File: src/rtl/rv32_alu_pkg.sv
// rv32_alu_pkg: opcode/funct constants, ALU enable indices, FSM states and the one-hot decoder.
package rv32_alu_pkg;
    localparam logic [6:0] OPC_OP    = 7'b0110011;
    localparam logic [6:0] OPC_OPIMM = 7'b0010011;
    localparam logic [6:0] F7_BASE   = 7'b0000000;
    localparam logic [6:0] F7_ALT    = 7'b0100000;
    localparam logic [2:0] F3_ADD    = 3'b000;
    localparam logic [2:0] F3_SLL    = 3'b001;
    localparam logic [2:0] F3_SLT    = 3'b010;
    localparam logic [2:0] F3_SLTU   = 3'b011;
    localparam logic [2:0] F3_XOR    = 3'b100;
    localparam logic [2:0] F3_SR     = 3'b101;
    localparam logic [2:0] F3_OR     = 3'b110;
    localparam logic [2:0] F3_AND    = 3'b111;
    localparam int ALU_EN_W = 10;
    localparam int EN_ADD   = 0;
    localparam int EN_SUB   = 1;
    localparam int EN_XOR   = 2;
    localparam int EN_OR    = 3;
    localparam int EN_AND   = 4;
    localparam int EN_SLL   = 5;
    localparam int EN_SRL   = 6;
    localparam int EN_SRA   = 7;
    localparam int EN_SLT   = 8;
    localparam int EN_SLTU  = 9;
    typedef enum logic [1:0] {IDLE, DECODE, EXEC, WB} state_t;
    function automatic logic [ALU_EN_W-1:0] decode_en(input logic [6:0] opc, input logic [2:0] f3, input logic [6:0] f7);
        logic [ALU_EN_W-1:0] en;
        logic alt, shift, ok;
        alt   = f7 == F7_ALT;
        shift = f3 == F3_SLL || f3 == F3_SR;
        // OP-IMM non-shifts carry immediate bits in funct7, so funct7 is only checked elsewhere
        ok    = f7 == F7_BASE || (alt && (f3 == F3_SR || (opc == OPC_OP && f3 == F3_ADD))) || (opc == OPC_OPIMM && !shift);
        en    = '0;
        case (f3)
            F3_ADD:  en[(alt && opc == OPC_OP) ? EN_SUB : EN_ADD] = 1'b1;
            F3_SLL:  en[EN_SLL] = 1'b1;
            F3_SLT:  en[EN_SLT] = 1'b1;
            F3_SLTU: en[EN_SLTU] = 1'b1;
            F3_XOR:  en[EN_XOR] = 1'b1;
            F3_SR:   en[alt ? EN_SRA : EN_SRL] = 1'b1;
            F3_OR:   en[EN_OR] = 1'b1;
            F3_AND:  en[EN_AND] = 1'b1;
        endcase
        return ((opc == OPC_OP || opc == OPC_OPIMM) && ok) ? en : '0;
    endfunction
endpackage

File: src/rtl/rv32_regfile.sv
// rv32_regfile: x1..x31 storage with sync reset, one write port and three combinational reads; x0 reads 0.
module rv32_regfile #(
    parameter int XLEN  = 32,
    parameter int NREGS = 32
) (
    input  logic            clk,
    input  logic            rst_n,
    input  logic            we,
    input  logic [4:0]      waddr,
    input  logic [XLEN-1:0] wdata,
    input  logic [4:0]      rs1_addr,
    input  logic [4:0]      rs2_addr,
    input  logic [4:0]      dbg_addr,
    output logic [XLEN-1:0] rs1_data,
    output logic [XLEN-1:0] rs2_data,
    output logic [XLEN-1:0] dbg_data
);
    logic [XLEN-1:0] mem [1:NREGS-1];
    always_ff @(posedge clk) begin
        if (!rst_n) begin
            for (int i = 1; i < NREGS; i++) mem[i] <= '0;
        end else if (we && waddr != '0) begin
            mem[waddr] <= wdata;
        end
    end
    assign rs1_data = rs1_addr == '0 ? '0 : mem[rs1_addr];
    assign rs2_data = rs2_addr == '0 ? '0 : mem[rs2_addr];
    assign dbg_data = dbg_addr == '0 ? '0 : mem[dbg_addr];
endmodule

File: src/rtl/rv32_alu_sequencer.sv
// rv32_alu_sequencer: 4-cycle IDLE/DECODE/EXEC/WB issue and writeback controller for enable-gated ALU units.
module rv32_alu_sequencer import rv32_alu_pkg::*; #(
    parameter int XLEN  = 32,
    parameter int NREGS = 32
) (
    input  logic                clk,
    input  logic                rst_n,
    input  logic                instr_valid,
    input  logic [31:0]         instr,
    output logic                instr_ready,
    output logic [ALU_EN_W-1:0] alu_en,
    output logic [XLEN-1:0]     alu_rs1,
    output logic [XLEN-1:0]     alu_rs2,
    input  logic [XLEN-1:0]     alu_result,
    output logic                done,
    output logic                illegal,
    output logic                wb_en,
    output logic [4:0]          wb_addr,
    output logic [XLEN-1:0]     wb_data,
    input  logic [4:0]          dbg_addr,
    output logic [XLEN-1:0]     dbg_data
);
    state_t state_q, state_d;
    logic [31:0] instr_q, instr_d;
    logic [ALU_EN_W-1:0] alu_en_q, alu_en_d, dec_en;
    logic [XLEN-1:0] rs1_q, rs1_d, rs2_q, rs2_d, res_q, res_d, rs1_val, rs2_val, b_raw, op_b;
    rv32_regfile #(.XLEN(XLEN), .NREGS(NREGS)) u_rf (
        .clk(clk), .rst_n(rst_n), .we(wb_en), .waddr(instr_q[11:7]), .wdata(res_q),
        .rs1_addr(instr_q[19:15]), .rs2_addr(instr_q[24:20]), .dbg_addr(dbg_addr),
        .rs1_data(rs1_val), .rs2_data(rs2_val), .dbg_data(dbg_data)
    );
    always_comb begin
        dec_en   = decode_en(instr_q[6:0], instr_q[14:12], instr_q[31:25]);
        b_raw    = instr_q[6:0] == OPC_OP ? rs2_val : {{(XLEN-12){instr_q[31]}}, instr_q[31:20]};
        // funct3 001/101 are the shifts; the count is truncated so the ALU never sees >31
        op_b     = instr_q[13:12] == 2'b01 ? {{(XLEN-5){1'b0}}, b_raw[4:0]} : b_raw;
        state_d  = state_q;
        instr_d  = instr_q;
        alu_en_d = '0;
        rs1_d    = rs1_q;
        rs2_d    = rs2_q;
        res_d    = res_q;
        case (state_q)
            IDLE: begin
                state_d = instr_valid ? DECODE : IDLE;
                instr_d = instr_valid ? instr : instr_q;
            end
            DECODE: begin
                state_d  = dec_en != '0 ? EXEC : IDLE;
                alu_en_d = dec_en;
                rs1_d    = rs1_val;
                rs2_d    = op_b;
            end
            EXEC: begin
                state_d = WB;
                res_d   = alu_result;
            end
            WB: state_d = IDLE;
        endcase
    end
    always_ff @(posedge clk) begin
        if (!rst_n) begin
            state_q  <= IDLE;
            instr_q  <= '0;
            alu_en_q <= '0;
            rs1_q    <= '0;
            rs2_q    <= '0;
            res_q    <= '0;
        end else begin
            state_q  <= state_d;
            instr_q  <= instr_d;
            alu_en_q <= alu_en_d;
            rs1_q    <= rs1_d;
            rs2_q    <= rs2_d;
            res_q    <= res_d;
        end
    end
    assign instr_ready = rst_n && state_q == IDLE;
    assign alu_en      = alu_en_q;
    assign alu_rs1     = rs1_q;
    assign alu_rs2     = rs2_q;
    assign illegal     = state_q == DECODE && dec_en == '0;
    assign done        = state_q == WB;
    assign wb_en       = done && instr_q[11:7] != '0;
    assign wb_addr     = wb_en ? instr_q[11:7] : '0;
    assign wb_data     = wb_en ? res_q : '0;
endmodule

File: config.mk
export PLATFORM = ihp-sg13g2
export DESIGN_NAME = rv32_alu_sequencer
export DESIGN_NICKNAME = d
export VERILOG_FILES = /design/src/rtl/rv32_alu_pkg.sv /design/src/rtl/rv32_regfile.sv /design/src/rtl/rv32_alu_sequencer.sv
export SDC_FILE = /design/constraint.sdc
export NUM_CORES = 2
export LEC_CHECK = 0
export BUFFER_PORTS_ARGS = -buffer_cell sg13g2_buf_4
export CAP_MARGIN = 20
export CORE_MARGIN = 24
export CORE_UTILIZATION = 40
export CTS_BUF_LIST = sg13g2_buf_16
export CTS_CLUSTER_SIZE = 8
export DETAILED_ROUTE_END_ITERATION = 8
export GPL_TIMING_DRIVEN = 0
export PLACE_DENSITY = 0.65
export SLEW_MARGIN = 20
export SYNTH_ARGS = -nofsm -noshare
export SYNTH_HDL_FRONTEND = slang
export SYNTH_SLANG_ARGS = --single-unit
File: constraint.sdc
create_clock -name clk -period 1.82 [get_ports clk]
set_clock_uncertainty 0.1 [all_clocks]
set_input_delay 0.364 -clock clk [delete_from_list [all_inputs] [get_ports clk]]
set_output_delay 0.364 -clock clk [all_outputs]
set_load 0.02 [all_outputs]
==> summary.md <==
| Metric | Value |
|---|---|
| Routed via count divided by cell count | 7.80 |
| DR vias | 82795 |
| Area share of xor/xnor cells in the synthesized design | 0% |
| Synthesis-to-layout area growth | 35.3% |
| Largest net degree at the start of global routing | 17 |
| Data arrival time of the critical path | approximately 2100 ps |
| Maximum resistive drop on vdd | 0.0148 V |
| Post-Place Setup Slack | -2450 ps |
| Number of H-tree branching levels | 5 |
| Final Max Slew Viols | 0 |
| Count of boundary I/O pins | between 200 and 250 |
| Maximum root-to-sink buffer count | 4 |
| Critical path peak fanout | 8 |
| CTS tree | done |
| Simple logic cell fraction of the synthesized area | 14.4% |
| Mean Syn Cell Area | ~18 sq um |
| Metal3 Wirelength | around 260 mm |
| Proportion of netlist area held by the largest area contributor | between 30% and 40% |
| Clock buffer count from CTS | around 190 |
| Worst setup margin | -695 ps |
| TritonCTS Sinks | about 1100 |
| Cells after synthesis | roughly 8000 |
| Metal4 Wirelength | 154 mm |
| Total track usage | between 15 and 20% |
| Pins over their fanout limit | 2 |
| Antenna violations before repair | 4 |
| Slowest cell on crit path | sg13g2_dlygate4sd3_1 |
| Critical Path, Cell by Cell | buf_2 > dlygate4sd3_1 > buf_4 > buf_4 > buf_4 > buf_8 > buf_2 > buf_4 > and2_1 > buf_8 |
| Die outline area | around 420000 sq um |
| Final Hold Violating Endpoints | 0 |
| Final layout net count | between 10000 and 15000 |
| GPL Wtd Cong | 0.705 |
| LEAKAGE | approximately 12000 nW |
| Violated checks | fanout limit, setup timing |
| Endpoint type of the worst setup path | output port |
| Critical path required time | around 1400 ps |
| Leading area contributor after synthesis | sg13g2_dfrbpq_1 |
| Initial DRC count | about 13000 |
| Clock root buffer master | sg13g2_buf_16 |
| Instance area at placement | roughly 160000 sq um |
| Finished layout cell area | between 150000 and 200000 sq um |
| Tightest Pin Transition | 631 ps |
| First-pass GRT wire length | 845 mm |
| Total of warnings raised by yosys | 2 |
| Antenna Nets Post-Route | 0 |
| Max-cap violations | 0 |
| Metal2 WL | approximately 240 mm |
| RSZ-0062 raised after global routing | true |
| Half-perimeter wire length of the detailed placement result | approximately 540 mm |
| Highest achievable clock rate | 0.398 GHz |
| Share of the yosys chip area belonging to registers | approximately two fifths |
| WL per Instance | between 60 and 70 microns |
| Final period utilization | 138% |
| Class of the most critical setup path | primary input to output port |
| Cell area after technology mapping | 143000 sq um |
| Clock-pin slew of the registers on the worst-case setup and hold paths | roughly 30 ps |
| Effective utilization at floorplan | around two fifths |
| Die height | 647 microns |
| Most common library cells after synthesis | sg13g2_nand2_1 (1671), sg13g2_buf_1 (1237), sg13g2_dfrbpq_1 (1142) |
| Min-delay worst type | flip-flop to flip-flop |
| Vias in the first global route | approximately 72000 |
| Most frequently used flop master after synthesis | sg13g2_dfrbpq_1 |
| Outcome | finished with violations |
| DRC | 0 |
| Layout cell share with drive strength beyond 1 | about 23% |
| Fraction of synthesized area in multiplexers | 22.1% |
| Synthesized-area fraction occupied by ao, oa, aoi and oai cells | 9.87% |
| Sum of buffers and inverters on the critical path | 9 |
| Library cell with the highest instance count after synthesis | sg13g2_nand2_1 |
| Largest delay share family, worst path | buffers and inverters |
| Slowest cell delay on critical path | between 400 and 500 ps |
| Core area | 355000 sq um |
| Clock Latency Late Sink | ~500 ps |
| Grt ovf | 0 |
| Critical Path Start Type | primary input |
| Cells taking the most area after synthesis | sg13g2_dfrbpq_1 (39%), sg13g2_mux4_1 (20%), sg13g2_nand2_1 (8.5%), sg13g2_o21ai_1 (7.1%), sg13g2_buf_1 (6.3%) |
| Relative slew slack | around three quarters |
| Final Instance Count excl. Fillers | 10612 |
| Number of synthesized register bits | 1142 |
| Detailed Routing Iterations Pass 1 | 9 |
| Post-Route Utilization | a little over half |
| Number of tap instances | 0 |
| Floorplan row count | between 150 and 200 |
| Power density normalized to cell area | around 350 nW/um^2 |
| Detailed-route wire length | ~700 mm |
| Number of input and output port buffers inserted | 211 |
| Worst Hold Slack | about 190 ps |
| Crit path top cell by count | sg13g2_buf_4 |
| Synth cell types | 38 |
| Number of placed instances with taps included | ~10000 |
| Final Critical Period | about 2500 ps |
| Final setup violation count | between 1000 and 1500 |
| X dimension of the die | between 600 and 700 microns |
| Main combinational cell family by area after synthesis | multiplexers |
| FF-to-FF setup slack | -600 ps |
==> registers in the layout, summed over array words and instances, names as in the netlist, named ones only <==
signal,count
instr_q,32
state_q,2
alu_en,10
res_q,32
alu_rs2,32
u_rf.mem,992
alu_rs1,32
==> power by group <==
part           internal, mW  switching, mW
clock                  16.6           9.02
sequential             34.1         0.0432
combinational          4.01           4.21
==> worst paths after layout <==
| kind | endpoint | start | cells past startpoint |
|---|---|---|---|
| hold reg to reg | alu_rs1[9] | alu_rs1[9] | 2 |
| setup reg to reg | u_rf.mem[14][29] | state_q[1] | 17 |
| hold / removal | alu_rs1[9] | alu_rs1[9] | 2 |
| setup / recovery | instr_ready | rst_n | 10 |
==> kinds of logic (layout without fill, tap and decap cells) <==
family | count (synthesis) | in the layout
muxes | 931 | 931
DFF | 1142 | 1142
buffers and inverters | 1916 | 3370
AOI/OAI and AO/OA | 1484 | 1484
other | 1 | 1145
and+or+nand+nor | 2540 | 2540
==> layout by cell type (no fill, tap or decap), types with 24 or more instances in the layout <==
master and count:
sg13g2_buf_1 1496, sg13g2_a22oi_1 124, sg13g2_o21ai_1 1115, sg13g2_dfrbpq_1 1035, sg13g2_and2_1 66, sg13g2_nor2_2 49
sg13g2_nand2_2 454, sg13g2_tiehi 1142, sg13g2_inv_1 69, sg13g2_nand3_1 161, sg13g2_buf_8 488, sg13g2_a21oi_2 25
sg13g2_nor2b_1 27, sg13g2_dfrbpq_2 107, sg13g2_dlygate4sd3_1 86, sg13g2_mux4_1 741, sg13g2_nor2_1 78, sg13g2_mux2_2 30
sg13g2_nor3_1 24, sg13g2_buf_4 366, sg13g2_buf_16 680, sg13g2_a221oi_1 75, sg13g2_mux2_1 160, sg13g2_a21oi_1 131
sg13g2_nand2b_1 69, sg13g2_nand2_1 1524, sg13g2_buf_2 172
==> metrics by stage <==
stage	power [mW]	TNS, ps
2_1_floorplan	37.9	-374
3_3_place_gp	39.8	-90700
3_5_place_dp	40.4	-837760
4_1_cts	66.8	-172270
5_1_grt	68.3	-356280
6_report	68.0	-326300
==> area by class of cell <==
cell class,count,area [sq um]
inverter,81,481
antenna,3,16.3
timing repair buffer,1585,29900
clock buffer,207,9390
multi-input combinational,4955,67600
fill,17753,161000
tie,1142,8290
sequential,1142,56100
buffer,1496,22200
clock inverter,1,7.26
==> per-layer routing <==
metal | vias to the layer above | part of all wire, % | global-route usage [%]
Metal5 | - | 4.9 | 1.51
Metal4 | 2719 | 23 | 11.5
Metal3 | 9482 | 38 | 29.5
Metal2 | 37699 | 35 | 38.5
Metal1 | 32895 | - | -
==> tightest hold or removal path, stage by stage, from the launching register on <==
cell,delay (ps)
sg13g2_dfrbpq_1,180
sg13g2_nand2_1,40
sg13g2_o21ai_1,40
==> repair_timing <==
action,in CTS,in global routing
setup endpoints to repair,1122,993
setup buffers,359,309
hold endpoints to repair,72,31
gates cloned,0,0
pin swaps,188,145
hold buffers,65,21
gates resized for setup,1920,692
Note: power is estimated with default switching activity, not from simulation.
